$ cat src/rtl/rc4_pkg.sv
// Shared definitions for the RC4 keystream/decrypt block: state encoding,
// default message length and the ASCII bounds of a legal plaintext byte.
package rc4_pkg;

  localparam int unsigned MSG_LEN_DEFAULT = 32;

  localparam logic [7:0] CHAR_LO    = 8'h61;  // 'a'
  localparam logic [7:0] CHAR_HI    = 8'h7A;  // 'z'
  localparam logic [7:0] CHAR_SPACE = 8'h20;  // ' '

  // One byte walks RD_SI .. NEXT, ten states in all.
  typedef enum logic [3:0] {
    ST_IDLE,
    ST_RD_SI,
    ST_WAIT_SI,
    ST_RD_SJ,
    ST_WAIT_SJ,
    ST_WR_SI,
    ST_WR_SJ,
    ST_RD_F,
    ST_WAIT_F,
    ST_WR_D,
    ST_NEXT,
    ST_DONE
  } state_t;

endpackage

$ cat src/rtl/rc4_char_check.sv
// Flags a decrypted byte as legal when it is a lowercase letter or a space.
module rc4_char_check
  import rc4_pkg::*;
(
  input  logic [7:0] ch,
  output logic       legal
);

  // Pure range/equality test on the byte.
  assign legal = ((ch >= CHAR_LO) && (ch <= CHAR_HI)) || (ch == CHAR_SPACE);

endmodule

$ cat src/rtl/rc4_prga_decrypt.sv
// RC4 PRGA over a pre-scheduled S array: generates one keystream byte per
// message byte, XORs it with the encrypted ROM and writes the plaintext.
// All memory-facing outputs are registered: whatever a state assigns becomes
// visible on the port during the following cycle, and the synchronous memory
// returns its data one cycle after that.
module rc4_prga_decrypt
  import rc4_pkg::*;
#(
  parameter int MSG_LEN = MSG_LEN_DEFAULT
) (
  input  logic       clk,
  input  logic       reset_n,
  input  logic       start,
  output logic       done,
  output logic       msg_valid,
  output logic [7:0] s_address,
  output logic [7:0] s_data,
  output logic       s_wren,
  input  logic [7:0] s_q,
  output logic [4:0] rom_address,
  input  logic [7:0] rom_q,
  output logic [4:0] d_address,
  output logic [7:0] d_data,
  output logic       d_wren
);

  localparam logic [4:0] K_LAST = 5'(MSG_LEN - 1);

  state_t     state;
  state_t     state_next;
  logic [7:0] i;
  logic [7:0] j;
  logic [4:0] k;
  logic [7:0] si;
  logic [7:0] sj;
  logic       valid;
  logic [7:0] plain;
  logic       legal;

  // Keystream byte arrives on s_q while rom_q holds the ciphertext byte.
  assign plain = s_q ^ rom_q;

  rc4_char_check u_char_check (
    .ch    (plain),
    .legal (legal)
  );

  // State register.
  always_ff @(posedge clk) begin
    if (!reset_n) state <= ST_IDLE;
    else          state <= state_next;
  end

  // Next-state logic: a fixed ten-state walk per byte, start honoured only
  // while parked in IDLE or DONE.
  always_comb begin
    // NOTE: assign a default before the case so no path leaves state_next
    // unassigned, which would otherwise infer a latch.
    state_next = state;
    unique case (state)
      ST_IDLE:    if (start) state_next = ST_RD_SI;
      ST_RD_SI:   state_next = ST_WAIT_SI;
      ST_WAIT_SI: state_next = ST_RD_SJ;
      ST_RD_SJ:   state_next = ST_WAIT_SJ;
      ST_WAIT_SJ: state_next = ST_WR_SI;
      ST_WR_SI:   state_next = ST_WR_SJ;
      ST_WR_SJ:   state_next = ST_RD_F;
      ST_RD_F:    state_next = ST_WAIT_F;
      ST_WAIT_F:  state_next = ST_WR_D;
      ST_WR_D:    state_next = ST_NEXT;
      ST_NEXT:    state_next = (k == K_LAST) ? ST_DONE : ST_RD_SI;
      ST_DONE:    if (start) state_next = ST_RD_SI;
      default:    state_next = ST_IDLE;
    endcase
  end

  // Datapath and registered memory ports; write enables are single-cycle
  // pulses, so they fall back to zero unless the current state raises them.
  always_ff @(posedge clk) begin
    if (!reset_n) begin
      // NOTE: sequential state uses non-blocking assignments so every
      // register samples the values from before this edge.
      i           <= '0;
      j           <= '0;
      k           <= '0;
      si          <= '0;
      sj          <= '0;
      valid       <= 1'b0;
      s_address   <= '0;
      s_data      <= '0;
      s_wren      <= 1'b0;
      rom_address <= '0;
      d_address   <= '0;
      d_data      <= '0;
      d_wren      <= 1'b0;
      done        <= 1'b0;
      msg_valid   <= 1'b0;
    end else begin
      s_wren    <= 1'b0;
      d_wren    <= 1'b0;
      done      <= (state_next == ST_DONE);
      msg_valid <= (state_next == ST_DONE) && valid;
      unique case (state)
        ST_IDLE, ST_DONE: begin
          if (start) begin
            i     <= '0;
            j     <= '0;
            k     <= '0;
            valid <= 1'b1;
          end
        end
        ST_RD_SI: begin
          i         <= i + 8'd1;
          s_address <= i + 8'd1;
        end
        ST_RD_SJ: begin
          si        <= s_q;
          j         <= j + s_q;
          s_address <= j + s_q;
        end
        ST_WR_SI: begin
          sj        <= s_q;
          s_address <= i;
          s_data    <= s_q;
          s_wren    <= 1'b1;
        end
        ST_WR_SJ: begin
          // When i == j both writes target one address with the same value,
          // and this later write is the one that lands last.
          s_address <= j;
          s_data    <= si;
          s_wren    <= 1'b1;
        end
        ST_RD_F: begin
          s_address   <= si + sj;
          rom_address <= k;
        end
        ST_WR_D: begin
          d_address <= k;
          d_data    <= plain;
          d_wren    <= 1'b1;
          if (!legal) valid <= 1'b0;
        end
        ST_NEXT: begin
          if (k != K_LAST) k <= k + 5'd1;
        end
        default: begin
        end
      endcase
    end
  end

endmodule

$ cat config.mk
export PLATFORM = asap7
export DESIGN_NAME = rc4_prga_decrypt
export DESIGN_NICKNAME = d
export VERILOG_FILES = /design/src/rtl/rc4_pkg.sv /design/src/rtl/rc4_char_check.sv /design/src/rtl/rc4_prga_decrypt.sv
export SDC_FILE = /design/constraint.sdc
export NUM_CORES = 1
export LEC_CHECK = 0
export ABC_AREA = 1
export CELL_PAD_IN_SITES_DETAIL_PLACEMENT = 2
export CELL_PAD_IN_SITES_GLOBAL_PLACEMENT = 2
export CORE_ASPECT_RATIO = 0.9
export CORE_UTILIZATION = 45
export CORNER = TC
export CTS_BUF_LIST = BUFx4_ASAP7_75t_R
export DETAILED_ROUTE_END_ITERATION = 6
export DONT_BUFFER_PORTS = 1
export GPL_TIMING_DRIVEN = 1
export HOLD_SLACK_MARGIN = 2.0
export PLACE_DENSITY_LB_ADDON = 0.1
export SLEW_MARGIN = 40
export SYNTH_ARGS = -nofsm -noshare
export SYNTH_HDL_FRONTEND = slang
export SYNTH_SLANG_ARGS = --single-unit
$ cat constraint.sdc
# times in ps, capacitances in fF
create_clock -name clk -period 790 [get_ports clk]
set_input_delay 158 -clock clk [delete_from_list [all_inputs] [get_ports clk]]
set_output_delay 158 -clock clk [all_outputs]
set_load 2 [all_outputs]
=== Word-level counts from Yosys, hierarchy flattened ===
Cells that the tools add are included.

* $add $sub $neg: 4
* Multipliers: 0
* Div/mod/pow operators: 0
* Magnitude comparators: 2
* Equality and inequality tests: 18
* Shift-type cells: 0
* Muxes and demuxes: 16
* Bitwise logic cells: 1
* Reduce and logical (&&, ||, !) cells: 16

{| class="wikitable"
|+ Operators with widths
! kind !! count
|-
| 8-bit one-hot mux with 2 select lines || 3
|-
| 4-bit one-hot mux with 11 select lines || 1
|-
| 8-bit one-hot mux with 5 select lines || 1
|-
| 4-bit == test, second input constant || 5
|-
| 8-bit adder || 2
|-
| 4-bit by 3-bit == test with 1-bit output, second input constant || 4
|-
| 5-bit 2-to-1 mux || 2
|-
| 5-bit one-hot mux with 2 select lines || 1
|-
| 2-bit nonzero test || 5
|-
| 8-bit by 1-bit adder with 8-bit output, second input constant || 1
|-
| 4-bit by 2-bit == test with 1-bit output, second input constant || 2
|-
| 8-bit by 6-bit == test with 1-bit output, second input constant || 1
|-
| 8-bit by 7-bit >= comparator with 1-bit output, second input constant || 1
|-
| 8-bit by 7-bit <= comparator with 1-bit output, second input constant || 1
|-
| 4-bit 2-to-1 mux || 2
|-
| 8-bit 2-to-1 mux || 1
|-
| 8-bit XOR || 1
|-
| 3-bit AND reduction || 2
|-
| 5-bit by 1-bit adder with 5-bit output, second input constant || 1
|-
| 5-bit == test, second input constant || 1
|-
| 5-bit inequality test, second input constant || 1
|-
| 5-bit nonzero test || 1
|-
| 4-bit by 1-bit == test with 1-bit output, second input constant || 1
|-
| 4-bit zero test || 1
|-
| 8 further kinds || 15
|}

* Flip-flop bits (word level): 80
* Latch bits: 0
* Bits in writable memories: 0
* ROM bits: 0
* Input port bits: 19
* Output and inout port bits: 38
* Logic and storage cells: 73
* Memories kept: 0

=== Logic depth before layout (Yosys ltp) ===
Gate-level depths: netlist of run 1.

* Word-level depth: 6
* Gate-level depth with buffers: 10
* Depth with buffers taken out: 10

=== Cells and area by module ===
Synthesis of run 1 repeated with hierarchy kept, for this count alone.

* Cells, all modules: 597
* Area total of the unflattened synthesis: 71.719 sq um

{| class="wikitable"
|+ By module, submodules not included
! module !! instances !! cells each !! area each (sq um)
|-
| rc4_prga_decrypt || 1 || 580 || 70.086
|-
| rc4_char_check || 1 || 17 || 1.633
|}

=== Worst setup path before layout of run 1 ===
OpenSTA, ideal clock, no wires.

* Kind: in2reg
* From: input s_q[0]
* To: register j[6]
* Library setup time: 21.5 ps
* Data arrival time: 339.7 ps
* Path slack: 428.8 ps
* Stages on the path: 10
* Path buffers: 0
* Path through: INVx1 > NOR2x1 > FAx1 > INVx1 > AND3x1 > OA21x2 > AOI21x1 > OR2x2 > NAND2x1 > AOI21x1

* Cells in the longest elaborated chain, start to end: 2

{| class="wikitable"
|+ Ends and longest elaborated chain
! element !! RTL line !! source
|-
| start, declared || rc4_prga_decrypt.sv:19 || <nowiki>input logic [7:0] s_q,</nowiki>
|-
| 8-bit adder || rc4_prga_decrypt.sv:118 || <nowiki>j <= j + s_q;</nowiki>
|-
| 8-bit one-hot mux with 2 select lines || rc4_prga_decrypt.sv:103 || <nowiki>unique case (state)</nowiki>
|-
| end signal, assigned || rc4_prga_decrypt.sv:118 ||
|-
| end, declared || rc4_prga_decrypt.sv:32 || <nowiki>logic [7:0] j;</nowiki>
|}

No other way between the ends.
A chain may end at the register's enable or synchronous reset.

=== Final worst setup path of run 1 ===
* From: register state[3]
* To: register s_address[1]

* Cells in the longest elaborated chain, start to end: 2
* Elaborated cells between the ends (all ways): 7

{| class="wikitable"
|+ Ends and longest elaborated chain
! element !! RTL line !! source
|-
| start, declared || rc4_prga_decrypt.sv:29 || <nowiki>state_t state;</nowiki>
|-
| start signal, assigned || rc4_prga_decrypt.sv:51 || <nowiki>else state <= state_next;</nowiki>
|-
| 4-bit by 3-bit == test with 1-bit output (tied with other cells) || rc4_prga_decrypt.sv:103 ||
|-
| 8-bit one-hot mux with 5 select lines or 5-bit nonzero test (tied branches) || -- ||
|-
| end signal, assigned || rc4_prga_decrypt.sv:114 || <nowiki>s_address <= i + 8'd1;</nowiki>
|-
| end signal, assigned || rc4_prga_decrypt.sv:119 || <nowiki>s_address <= j + s_q;</nowiki>
|-
| end signal, assigned || rc4_prga_decrypt.sv:123 || <nowiki>s_address <= i;</nowiki>
|-
| end, declared || rc4_prga_decrypt.sv:16 || <nowiki>output logic [7:0] s_address,</nowiki>
|}

Parallel ways exist; a longest one is shown, timed or not.

==> results.rst, run 1 <==
.. list-table::
   :header-rows: 1

   * - Metric
     - Value
   * - Cts-stage hold buffer count
     - 0
   * - Drc violations
     - 0
   * - Critical Path Source Type
     - flip-flop
   * - Critical path's top delay family
     - simple AND/OR/NAND/NOR gates
   * - Final antenna diode count
     - 0
   * - Overall power consumption
     - 366.2 uW
   * - Total routed wire length on the M2 layer
     - 689 um
   * - Post-synthesis cell count
     - 599
   * - Skew-Pair Late Insertion Delay
     - 67 ps
   * - Worst reg2reg endpoint
     - s_address[1]
   * - Total gr overflow
     - 0
   * - Maximum VDD drop
     - 1.807 mV
   * - ANT nets after route
     - 0
   * - CTS Buf Count
     - 9
   * - Floorplan die width
     - 15.19 um
   * - Achievable clock frequency
     - 2814 MHz
   * - Finished Cell Area
     - 73.12 um2
   * - Number of buffers inserted by post-CTS setup repair
     - 0
   * - Type of the worst min-delay path
     - flip-flop to flip-flop
   * - Tot GR Track Use
     - 10.01%
   * - Count of final setup violators
     - 0
   * - Endpoints failing hold
     - 0
   * - Slew HR
     - 53.22%
   * - Fillers
     - 1046
   * - Mapped cell area
     - 70.49 um2
   * - Synth-to-Final Area Change
     - 3.723%
   * - Total number of vias
     - 4812
   * - Most repeated library cell on the critical path
     - INVx1_ASAP7_75t_R
   * - Syn_nets
     - 620
   * - First-pass GRT wire length
     - 2581 um
   * - Crit path largest cell delay
     - 67 ps
   * - Endpoint type of the worst setup path
     - flip-flop
   * - Top sig layer
     - M5
   * - Number of gates given a new drive strength after cts
     - 0
   * - IO buf count
     - 0
   * - Critical Path Slowest Stage Cell
     - DFFHQNx1_ASAP7_75t_R
   * - Worst Hold Path Cells
     - 1
   * - Initial drt markers
     - 59
   * - Number of buffers on the longest clock path
     - 2
   * - R2R Setup Slk
     - 435 ps
   * - Share of final-layout standard cells stronger than drive strength 1
     - 26.80%
   * - Critical Setup Path Class
     - flip-flop to flip-flop
   * - Final min period
     - 355.3 ps
   * - Final WL
     - 1683 um
   * - M4 wire length
     - 103 um
   * - Proportion of synthesized chip area in sequential cells
     - 33.09%
   * - WL/cell
     - 2.464 um
   * - Final-stage net count
     - 613
   * - Reg2reg path depth
     - 7
   * - Number of unique standard cell types used by synthesis
     - 34
   * - Cell-by-cell listing of the critical path
     - INVx1 > NOR2x1 > AND2x2 > INVx1 > OA22x2 > OA211x2 > AOI21x1
   * - Number of clock sinks
     - 80
   * - Data required, critical path
     - 848 ps
   * - Clock root buffer master
     - BUFx4_ASAP7_75t_R
   * - Power Density
     - 5008 nW/um2
   * - Cell Area, Placed
     - 71.51 um2
   * - Utilization of the core after routing
     - 48.00%
   * - Run status
     - completed
   * - Standard cell core area
     - 152.3 um2
   * - Max_cap viols
     - 0
   * - Via density per instance
     - 7.045
   * - Clock tree from TritonCTS
     - done
   * - Initial cell density of the core
     - 46.27%
   * - CP arrival
     - 413 ps
   * - Yosys warning total
     - 1
   * - M3 routed wirelength
     - 833 um
   * - Number of pins exceeding their max-slew limit in the final report
     - 0
   * - Overall die height
     - 13.87 um
   * - Highest fanout seen on the critical path
     - 16
   * - Standard-cell row count
     - 43
   * - H-tree levels
     - 3
   * - Hold wc startpoint
     - k[4]
   * - Tightest Pin Transition
     - 149.7 ps
   * - Initial DRT Pass Iterations
     - 3
   * - Aggregate negative setup slack
     - 0 ps
   * - Weighted congestion reported at the end of routability-driven placement
     - 0.5555
   * - Unrepaired setup endpoints after global routing
     - false
   * - Clk slew on worst S/H paths
     - 28 ps
   * - Detailed placer's ending HPWL
     - 1283 um
   * - Startpoint of the worst register-to-register path
     - state[3]
   * - Leakage
     - 67.12 nW
   * - Die ar.
     - 210.8 um2
   * - Buffers plus inverters on the worst setup path
     - 2
   * - Average cell area after synthesis
     - 0.1177 um2
   * - Capture endpoint of the worst hold path
     - k[4]
   * - Pin count of the biggest net entering global routing
     - 40
   * - Number of top-level pins
     - 57
   * - Max Clock Skew
     - 4.431 ps
   * - Vias in the first global route
     - 4770
   * - Flip-flop and latch count after synthesis
     - 80
   * - Final worst path period share
     - 44.98%
flip-flops by register name, indices dropped and copies added, names as in the netlist, 4 cells and up:
| signal | cells |
|---|---|
| d_data | 8 |
| i | 8 |
| j | 8 |
| s_address | 8 |
| s_data | 8 |
| si | 8 |
| sj | 8 |
| d_address | 5 |
| k | 5 |
| rom_address | 5 |
| state | 4 |
cells in the final DEF (no fill, tap or decap):
cell                  synthesis  final
NOR2x1_ASAP7_75t_R           35     35
NOR2x2_ASAP7_75t_R            6      6
OR3x1_ASAP7_75t_R             9      9
AOI22x1_ASAP7_75t_R           2      2
NAND2x2_ASAP7_75t_R           2      2
AND2x2_ASAP7_75t_R           32     32
INVx1_ASAP7_75t_R           114    113
FAx1_ASAP7_75t_R              2      2
OAI21x1_ASAP7_75t_R          14     14
OA21x2_ASAP7_75t_R           67     67
OA211x2_ASAP7_75t_R           3      3
AND4x1_ASAP7_75t_R            2      2
INVx2_ASAP7_75t_R             2      2
DFFHQNx1_ASAP7_75t_R         80     80
XNOR2x2_ASAP7_75t_R           8      8
AO21x1_ASAP7_75t_R           41     41
INVx3_ASAP7_75t_R             1      3
INVx5_ASAP7_75t_R             0      2
AOI21x1_ASAP7_75t_R          56     56
NOR3x1_ASAP7_75t_R            2      2
NAND3x1_ASAP7_75t_R           4      4
INVx4_ASAP7_75t_R             0      2
AOI211x1_ASAP7_75t_R          3      3
AO22x1_ASAP7_75t_R            5      5
OR2x2_ASAP7_75t_R             3      3
OAI22x1_ASAP7_75t_R           1      1
AO221x1_ASAP7_75t_R           1      1
OA22x2_ASAP7_75t_R            1      1
BUFx4_ASAP7_75t_R             0      9
AND3x1_ASAP7_75t_R           12     12
XOR2x2_ASAP7_75t_R           15     15
NAND2x1_ASAP7_75t_R          55     55
AND2x4_ASAP7_75t_R            2      2
INVx6_ASAP7_75t_R             0      2
MAJx2_ASAP7_75t_R             1      1
cells in the mapped netlist:
| master | count | area, um2 |
|---|---|---|
| AND2x2_ASAP7_75t_R | 32 | 2.799 |
| AND2x4_ASAP7_75t_R | 2 | 0.2916 |
| AND3x1_ASAP7_75t_R | 12 | 1.050 |
| AND4x1_ASAP7_75t_R | 2 | 0.2041 |
| AO21x1_ASAP7_75t_R | 41 | 3.587 |
| AO221x1_ASAP7_75t_R | 1 | 0.1458 |
| AO22x1_ASAP7_75t_R | 5 | 0.6561 |
| AOI211x1_ASAP7_75t_R | 3 | 0.5249 |
| AOI21x1_ASAP7_75t_R | 56 | 6.532 |
| AOI22x1_ASAP7_75t_R | 2 | 0.2916 |
| BUFx12f_ASAP7_75t_R | 1 | 0.2624 |
| BUFx2_ASAP7_75t_R | 16 | 1.166 |
| BUFx3_ASAP7_75t_R | 1 | 0.08748 |
| DFFHQNx1_ASAP7_75t_R | 80 | 23.33 |
| FAx1_ASAP7_75t_R | 2 | 0.4082 |
| INVx1_ASAP7_75t_R | 114 | 4.986 |
| INVx2_ASAP7_75t_R | 2 | 0.1166 |
| INVx3_ASAP7_75t_R | 1 | 0.07290 |
| MAJx2_ASAP7_75t_R | 1 | 0.1312 |
| NAND2x1_ASAP7_75t_R | 55 | 4.811 |
| NAND2x2_ASAP7_75t_R | 2 | 0.2916 |
| NAND3x1_ASAP7_75t_R | 4 | 0.6415 |
| NOR2x1_ASAP7_75t_R | 35 | 3.062 |
| NOR2x2_ASAP7_75t_R | 6 | 0.8748 |
| NOR3x1_ASAP7_75t_R | 2 | 0.3208 |
| OA211x2_ASAP7_75t_R | 3 | 0.3499 |
| OA21x2_ASAP7_75t_R | 67 | 6.838 |
| OA22x2_ASAP7_75t_R | 1 | 0.1458 |
| OAI21x1_ASAP7_75t_R | 14 | 1.633 |
| OAI22x1_ASAP7_75t_R | 1 | 0.1458 |
| OR2x2_ASAP7_75t_R | 3 | 0.2624 |
| OR3x1_ASAP7_75t_R | 9 | 0.7873 |
| XNOR2x2_ASAP7_75t_R | 8 | 1.283 |
| XOR2x2_ASAP7_75t_R | 15 | 2.406 |
metrics by stage:
step | std cells | worst slack, ps | hold WS [ps]
2_1_floorplan | 599 | 428.8 | 51.38
3_3_place_gp | 667 | 420.6 | 53.42
3_5_place_dp | 667 | 415.3 | 53.78
4_1_cts | 683 | 434.4 | 53.41
5_1_grt | 683 | 423.5 | 53.80
6_report | 683 | 434.7 | 53.00
worst max-delay path by stage:
stage	from	endpoint	slack (ps)	cells after the start
3_3_place_gp	s_q[0]	s_address[6]	421	10
5_1_grt	state[3]	s_address[1]	424	7
2_1_floorplan	s_q[0]	j[6]	429	10
6_report	state[3]	s_address[1]	435	7
4_1_cts	state[3]	s_address[1]	434	7
3_5_place_dp	s_q[0]	s_address[6]	415	10
cell families (layout without fill, tap and decap cells):
family                     count (synthesis)  count (layout)  share of synthesized area (%)
AOI/OAI and AO/OA                        194             194                          29.58
xor gates and xnor gates                  23              23                          5.233
adders and majority gates                  3               3                         0.7653
buffers and inverters                    135             133                          9.493
DFF                                       80              80                          33.09
and+or+nand+nor                          164             164                          21.84
worst register-to-register path, delay by kind of cell, from the launching register on:
kind	cells	stage delay [ps]
flip-flops	1	67
AND/OR/NAND/NOR	2	121
buffers and inverters	2	71
AO/OA/AOI/OAI	3	87
power by group:
| group | total, mW | switching [mW] | internal (mW) |
|---|---|---|---|
| Sequential | 0.155 | 0.0127 | 0.143 |
| Combinational | 0.136 | 0.0836 | 0.0520 |
| Clock | 0.0753 | 0.0495 | 0.0258 |
layout make-up:
| cell class | instances | area [um2] | share of cell area (%) |
|---|---|---|---|
| multi-input cells | 384 | 40.47 | 55.35 |
| flip-flops and latches | 80 | 23.33 | 31.90 |
| inverters | 117 | 5.205 | 7.119 |
| well taps | 86 | 2.508 | 3.430 |
| clock buffers | 9 | 0.9185 | 1.256 |
| clock inverters | 7 | 0.6853 | 0.9372 |
routing by layer:
layer  global-route usage (%)  vias to the layer above
M7                          0                        -
M6                          0                        0
M5                      2.813                        0
M4                      3.129                       49
M3                      20.66                      174
M2                      22.07                     2699
M1                          -                     1890
(Power assumes the default switching activity.)
==> run 2, diff against run 1 <==
--- a/config.mk
+++ b/config.mk
@@ -9,7 +9,7 @@
 export CELL_PAD_IN_SITES_DETAIL_PLACEMENT = 2
 export CELL_PAD_IN_SITES_GLOBAL_PLACEMENT = 2
 export CORE_ASPECT_RATIO = 0.9
-export CORE_UTILIZATION = 45
+export CORE_UTILIZATION = 38
 export CORNER = TC
 export CTS_BUF_LIST = BUFx4_ASAP7_75t_R
 export DETAILED_ROUTE_END_ITERATION = 6
==> constraint.sdc (replaced) <==
# times in ps, capacitances in fF
create_clock -name clk -period 313 [get_ports clk]
set_input_delay 62.6 -clock clk [delete_from_list [all_inputs] [get_ports clk]]
set_output_delay 62.6 -clock clk [all_outputs]
set_load 2 [all_outputs]
==> results.rst, run 2 (synthesis gave the netlist of run 1 again) <==
.. list-table::
   :header-rows: 1

   * - Metric
     - Value
   * - Clock tree from TritonCTS
     - done (unchanged)
   * - Count of final setup violators
     - 0 (unchanged)
   * - ANT nets after route
     - 0 (unchanged)
   * - Initial cell density of the core
     - 38.82% (was 46.27%)
   * - M3 routed wirelength
     - 874 um (was 833 um)
   * - Data required, critical path
     - 369 ps (was 848 ps)
   * - Max_cap viols
     - 0 (unchanged)
   * - IO buf count
     - 0 (unchanged)
   * - CTS Buf Count
     - 9 (unchanged)
   * - First-pass GRT wire length
     - 2754 um (was 2581 um)
   * - Clk slew on worst S/H paths
     - 31 ps (was 28 ps)
   * - Critical Path Source Type
     - flip-flop (unchanged)
   * - Floorplan die width
     - 16.36 um (was 15.19 um)
   * - Placed instance count
     - 688 (was 667)
   * - Highest fanout seen on the critical path
     - 7 (was 16)
   * - Tot GR Track Use
     - 9.161% (was 10.01%)
   * - H-tree levels
     - 3 (unchanged)
   * - Via density per instance
     - 6.999 (was 7.045)
   * - Final min period
     - 290.5 ps (was 355.3 ps)
   * - Footprint of the flip-flops and latches
     - 23.33 um2 (unchanged)
   * - Number of pins exceeding their max-slew limit in the final report
     - 0 (unchanged)
   * - Vias in the first global route
     - 4939 (was 4770)
   * - Achievable clock frequency
     - 3442 MHz (was 2814 MHz)
   * - Post-placement worst setup slack
     - 19.56 ps (was 415.3 ps)
   * - Min Hold Slack
     - 5.775 ps (was 53.00 ps)
   * - Weighted congestion reported at the end of routability-driven placement
     - 0.5637 (was 0.5555)
   * - Most frequent standard cell in the layout excluding fill and tap cells
     - INVx1_ASAP7_75t_R (unchanged)
   * - Final worst path period share
     - 92.81% (was 44.98%)
   * - Type of the worst min-delay path
     - primary input to flip-flop (was flip-flop to flip-flop)
   * - Reg2reg path depth
     - 8 (was 7)
   * - M4 wire length
     - 110 um (was 103 um)
   * - Die ar.
     - 244.1 um2 (was 210.8 um2)
   * - Finished Cell Area
     - 75.66 um2 (was 73.12 um2)
   * - Fillers
     - 1169 (was 1046)
   * - Overall die height
     - 14.92 um (was 13.87 um)
   * - Slew HR
     - 46.49% (was 53.22%)
   * - Leakage
     - 70.20 nW (was 67.12 nW)
   * - CP arrival
     - 347 ps (was 413 ps)
   * - Endpoints failing hold
     - 0 (unchanged)
   * - Total number of vias
     - 4990 (was 4812)
   * - Final-stage net count
     - 635 (was 613)
   * - Most frequent cells in the layout
     - INVx1_ASAP7_75t_R, DFFHQNx1_ASAP7_75t_R, OA21x2_ASAP7_75t_R (unchanged)
   * - Endpoint type of the worst setup path
     - flip-flop (unchanged)
   * - Detailed placer's ending HPWL
     - 1399 um (was 1283 um)
   * - Number of non-filler instances in the completed layout
     - 713 (was 683)
   * - Least setup slack across all paths after layout
     - 22.49 ps (was 434.7 ps)
   * - Share of final-layout standard cells stronger than drive strength 1
     - 29.40% (was 26.80%)
   * - Unrepaired setup endpoints after global routing
     - false (unchanged)
   * - Cell Area, Placed
     - 72.87 um2 (was 71.51 um2)
   * - Number of top-level pins
     - 57 (unchanged)
   * - Worst Hold Path Cells
     - 2 (was 1)
   * - Aggregate negative setup slack
     - 0 ps (unchanged)
   * - Maximum VDD drop
     - 3.303 mV (was 1.807 mV)
   * - Final antenna diode count
     - 0 (unchanged)
   * - Initial DRT Pass Iterations
     - 3 (unchanged)
   * - Number of buffers on the longest clock path
     - 2 (unchanged)
   * - WL/cell
     - 2.540 um (was 2.464 um)
   * - Number of buffers inserted by post-CTS setup repair
     - 0 (unchanged)
   * - Synth-to-Final Area Change
     - 7.322% (was 3.723%)
   * - Final WL
     - 1811 um (was 1683 um)
   * - Clock root buffer master
     - BUFx4_ASAP7_75t_R (unchanged)
   * - Area of combinational cells with multiple inputs
     - 40.47 um2 (unchanged)
   * - Number of clock sinks
     - 80 (unchanged)
   * - Skew-Pair Late Insertion Delay
     - 68 ps (was 67 ps)
   * - Standard-cell row count
     - 47 (was 43)
   * - Utilization of the core after routing
     - 41.66% (was 48.00%)
   * - Initial drt markers
     - 49 (was 59)
   * - Overall power consumption
     - 946.3 uW (was 366.2 uW)
   * - Run status
     - completed (unchanged)
   * - Drc violations
     - 0 (unchanged)
   * - Tightest Pin Transition
     - 171.2 ps (was 149.7 ps)
   * - Standard cell core area
     - 181.6 um2 (was 152.3 um2)
   * - Total gr overflow
     - 0 (unchanged)
   * - Total routed wire length on the M2 layer
     - 773 um (was 689 um)
   * - Power Density
     - 12510 nW/um2 (was 5008 nW/um2)
   * - Max Clock Skew
     - 4.968 ps (was 4.431 ps)
   * - Critical Setup Path Class
     - flip-flop to flip-flop (unchanged)
   * - Pin count of the biggest net entering global routing
     - 30 (was 40)
[run 2: area by class of cell]
| cell class | count | share of cell area (%) |
|---|---|---|
| Multi-Input combinational cell | 384 | 53.50 |
| Sequential cell | 80 | 30.83 |
| Inverter | 117 | 6.861 |
| Tap cell | 94 | 3.623 |
| Timing Repair Buffer | 22 | 2.370 |
| Clock inverter | 7 | 1.600 |
| Clock buffer | 9 | 1.214 |
[run 2: power by group]
group	internal (mW)	total [mW]	switching (mW)
registers	0.360	0.389	0.0294
clock network	0.0679	0.201	0.133
logic	0.141	0.356	0.215
[run 2: routing by layer]
metal | track usage [%] | up-vias | part of all wire, %
M5 | 2.215 | 0 | 2.9
M4 | 2.256 | 47 | 6.1
M6 | 0 | 0 | 0
M2 | 21.41 | 2839 | 43
M1 | - | 1934 | -
M7 | 0 | - | 0
M3 | 18.55 | 170 | 48
[run 2: critical path, stage by stage (launching register included)]
cell and delay (ps):
DFFHQNx1_ASAP7_75t_R 84, AND2x2_ASAP7_75t_R 35, AO22x1_ASAP7_75t_R 39, NAND2x2_ASAP7_75t_R 24, AND2x4_ASAP7_75t_R 27, NOR2x2_ASAP7_75t_R 16, INVx1_ASAP7_75t_R 15, OA21x2_ASAP7_75t_R 29
NOR2x2_ASAP7_75t_R 10
[run 2: path summary, 6_finish.rpt]
path / startpoint / to / slack (ps)
worst max register to register: state[0] / k[1] / 22
worst min-delay path: reset_n / k[4] / 6
worst max-delay path: state[0] / k[1] / 22
worst min register to register: k[4] / k[4] / 53
[run 2: repair_timing]
| action | 4_1_cts | 5_1_grt |
|---|---|---|
| gates resized for setup | 0 | 0 |
| hold buffers | 7 | 2 |
| hold endpoints to repair | 18 | 2 |
==> run 3, diff against run 2 <==
--- a/config.mk
+++ b/config.mk
@@ -20,4 +20,6 @@
 export SLEW_MARGIN = 40
 export SYNTH_ARGS = -nofsm -noshare
 export SYNTH_HDL_FRONTEND = slang
+export SYNTH_HIERARCHICAL = 1
+export SYNTH_MINIMUM_KEEP_SIZE = 0
 export SYNTH_SLANG_ARGS = --single-unit
==> results.rst, run 3 <==
.. list-table::
   :header-rows: 1

   * - Metric
     - Value
   * - Floorplan die width
     - 16.48 um (was 16.36 um)
   * - Most common flop cell mapped by yosys
     - DFFHQNx1_ASAP7_75t_R (unchanged)
   * - Final worst path period share
     - 94.58% (was 92.81%)
   * - Mapped cell area
     - 71.72 um2 (was 70.49 um2)
   * - Total number of vias
     - 4889 (was 4990)
   * - Clock root buffer master
     - BUFx4_ASAP7_75t_R (unchanged)
   * - Area of combinational cells with multiple inputs
     - 41.64 um2 (was 40.47 um2)
   * - Achievable clock frequency
     - 3378 MHz (was 3442 MHz)
   * - Final WL
     - 1693 um (was 1811 um)
   * - Weighted congestion reported at the end of routability-driven placement
     - 0.5720 (was 0.5637)
   * - Pin count of the biggest net entering global routing
     - 29 (was 30)
   * - CTS Buf Count
     - 9 (unchanged)
   * - Critical Path Source Type
     - flip-flop (unchanged)
   * - Min Hold Slack
     - 4.595 ps (was 5.775 ps)
   * - Tot GR Track Use
     - 8.563% (was 9.161%)
   * - Fillers
     - 1182 (was 1169)
   * - Max Clock Skew
     - 4.837 ps (was 4.968 ps)
   * - Top area cells in the synthesized netlist
     - DFFHQNx1_ASAP7_75t_R, OA21x2_ASAP7_75t_R, AOI21x1_ASAP7_75t_R, NAND2x1_ASAP7_75t_R, INVx1_ASAP7_75t_R (was DFFHQNx1_ASAP7_75t_R, OA21x2_ASAP7_75t_R, AOI21x1_ASAP7_75t_R, INVx1_ASAP7_75t_R, NAND2x1_ASAP7_75t_R)
   * - Critical Setup Path Class
     - flip-flop to flip-flop (unchanged)
   * - Final min period
     - 296.0 ps (was 290.5 ps)
   * - Critical Path Slowest Stage Cell
     - DFFHQNx1_ASAP7_75t_R (unchanged)
   * - Power Density
     - 8226 nW/um2 (was 12510 nW/um2)
   * - Clk slew on worst S/H paths
     - 26 ps (was 31 ps)
   * - CP arrival
     - 350 ps (was 347 ps)
   * - Skew-Pair Late Insertion Delay
     - 65 ps (was 68 ps)
   * - Syn_nets
     - 618 (was 620)
   * - Most frequent standard cell in the layout excluding fill and tap cells
     - INVx1_ASAP7_75t_R (unchanged)
   * - Post-synthesis async set-or-reset flop share
     - 0% (unchanged)
   * - ANT nets after route
     - 0 (unchanged)
   * - Flip-flop and latch count after synthesis
     - 80 (unchanged)
   * - Data required, critical path
     - 367 ps (was 369 ps)
   * - Leakage
     - 72.62 nW (was 70.20 nW)
   * - Share of final-layout standard cells stronger than drive strength 1
     - 30.73% (was 29.40%)
   * - Aggregate negative setup slack
     - 0 ps (unchanged)
   * - Post-synthesis cell count
     - 597 (was 599)
   * - Highest fanout seen on the critical path
     - 8 (was 7)
   * - Via density per instance
     - 6.896 (was 6.999)
   * - Proportion of synthesized chip area in sequential cells
     - 32.53% (was 33.09%)
   * - H-tree levels
     - 3 (unchanged)
   * - Endpoints failing hold
     - 0 (unchanged)
   * - Cell-by-cell listing of the critical path
     - NOR2x2 > AND2x2 > AO21x1 > NAND2x2 > BUFx3 > AND3x1 > AO21x1 > AND2x2 (was AND2x2 > AO22x1 > NAND2x2 > AND2x4 > NOR2x2 > INVx1 > OA21x2 > NOR2x2)
   * - IO buf count
     - 0 (unchanged)
   * - First-pass GRT wire length
     - 2623 um (was 2754 um)
   * - Least setup slack across all paths after layout
     - 16.96 ps (was 22.49 ps)
   * - WL/cell
     - 2.388 um (was 2.540 um)
   * - Standard cell core area
     - 183.0 um2 (was 181.6 um2)
   * - Library cell with the highest instance count after synthesis
     - INVx1_ASAP7_75t_R (unchanged)
   * - Synth-to-Final Area Change
     - 5.997% (was 7.322%)
   * - Proportion of netlist area held by the largest area contributor
     - 32.53% (was 33.09%)
   * - Number of unique standard cell types used by synthesis
     - 41 (was 34)
   * - Yosys warning total
     - 33 (was 1)
   * - Final antenna diode count
     - 0 (unchanged)
   * - Overall power consumption
     - 625.3 uW (was 946.3 uW)
   * - Type of the worst min-delay path
     - primary input to flip-flop (unchanged)
   * - Slew HR
     - 69.66% (was 46.49%)
   * - Maximum VDD drop
     - 2.336 mV (was 3.303 mV)
   * - Initial drt markers
     - 78 (was 49)
   * - Crit path largest cell delay
     - 79 ps (was 84 ps)
   * - Detailed placer's ending HPWL
     - 1300 um (was 1399 um)
   * - Initial cell density of the core
     - 39.20% (was 38.82%)
   * - Unrepaired setup endpoints after global routing
     - false (unchanged)
   * - Tightest Pin Transition
     - 97.09 ps (was 171.2 ps)
   * - Count of final setup violators
     - 0 (unchanged)
   * - Average cell area after synthesis
     - 0.1201 um2 (was 0.1177 um2)
   * - Number of pins exceeding their max-slew limit in the final report
     - 0 (unchanged)
   * - Total gr overflow
     - 0 (unchanged)
   * - Footprint of the flip-flops and latches
     - 23.36 um2 (was 23.33 um2)
   * - Cell type with the largest total area after synthesis
     - DFFHQNx1_ASAP7_75t_R (unchanged)
   * - Number of buffers on the longest clock path
     - 2 (unchanged)
   * - Post-placement worst setup slack
     - 6.740 ps (was 19.56 ps)
   * - Overall die height
     - 15.03 um (was 14.92 um)
   * - Standard-cell row count
     - 47 (unchanged)
   * - Most frequent cells in the layout
     - INVx1_ASAP7_75t_R, DFFHQNx1_ASAP7_75t_R, OA21x2_ASAP7_75t_R (unchanged)
   * - Clock tree from TritonCTS
     - done (unchanged)
   * - Die ar.
     - 247.8 um2 (was 244.1 um2)
   * - Number of top-level pins
     - 57 (unchanged)
   * - Run status
     - completed (unchanged)
   * - Vias in the first global route
     - 4843 (was 4939)
   * - Final-stage net count
     - 633 (was 635)
   * - Drc violations
     - 0 (unchanged)
   * - Endpoint type of the worst setup path
     - flip-flop (unchanged)
   * - Initial DRT Pass Iterations
     - 4 (was 3)
   * - Max_cap viols
     - 0 (unchanged)
   * - List of most frequent post-synthesis cells
     - INVx1_ASAP7_75t_R, DFFHQNx1_ASAP7_75t_R, OA21x2_ASAP7_75t_R, NAND2x1_ASAP7_75t_R, AOI21x1_ASAP7_75t_R (was INVx1_ASAP7_75t_R, DFFHQNx1_ASAP7_75t_R, OA21x2_ASAP7_75t_R, AOI21x1_ASAP7_75t_R, NAND2x1_ASAP7_75t_R)
   * - Number of clock sinks
     - 80 (unchanged)
## run 3: area by class of cell
cell class	instances	share of cell area (%)
Multi-Input combinational cell	388	54.78
Sequential cell	80	30.73
Clock buffer	9	1.208
Inverter	110	6.540
Timing Repair Buffer	23	2.704
Tap cell	94	3.606
Clock inverter	5	0.4411
## run 3: power breakdown
group          switching, mW  total [mW]  internal [mW]
clock network          0.106       0.163         0.0572
logic                 0.0796       0.132         0.0521
registers             0.0110       0.331          0.320
total                  0.196       0.625          0.429
## run 3: cell families (layout without fill, tap and decap cells)
group / Yosys count / count (layout) / share of synthesized area (%)
xor+xnor: 24 / 24 / 5.367
simple gates: 172 / 172 / 23.54
buf+inv: 129 / 147 / 9.412
fa+ha+maj: 5 / 5 / 1.118
compound gates: 187 / 187 / 28.03
flops: 80 / 80 / 32.53
## run 3: routing by layer
layer	track usage [%]	vias up	wire length [um]
M6	0	0	0
M7	0	-	0
M1	-	1930	-
M3	17.32	161	817
M4	2.124	47	86
M2	19.98	2751	735
M5	2.090	0	54
## run 3: worst max-delay path, delay by kind of cell, from the launching register on
family | cells | cell delay (ps)
flops | 1 | 79
buf+inv | 1 | 31
compound gates | 2 | 44
simple gates | 5 | 127
## run 3: per-stage QoR
stage          std cells  cell area, um2  util, %
5_1_grt              709           76.02    41.55
3_3_place_gp         688           74.20    40.55
6_report             709           76.02    41.55
3_5_place_dp         688           74.20    40.55
2_1_floorplan        597           71.72        -
4_1_cts              707           75.82    41.44
## run 3: what timing repair did
item,in CTS,in global routing
resized for setup,0,2
hold buffers,5,0
hold endpoints to repair,14,0
endpoints found under the setup margin,0,2
setup buffers,0,2
## run 3: final timing paths
kind,slack [ps],start,end,cells past startpoint
max,17,state[3],i[6],8
min,5,s_q[4],sj[4],2
max reg2reg,17,state[3],i[6],8
min reg2reg,53,k[2],k[2],1
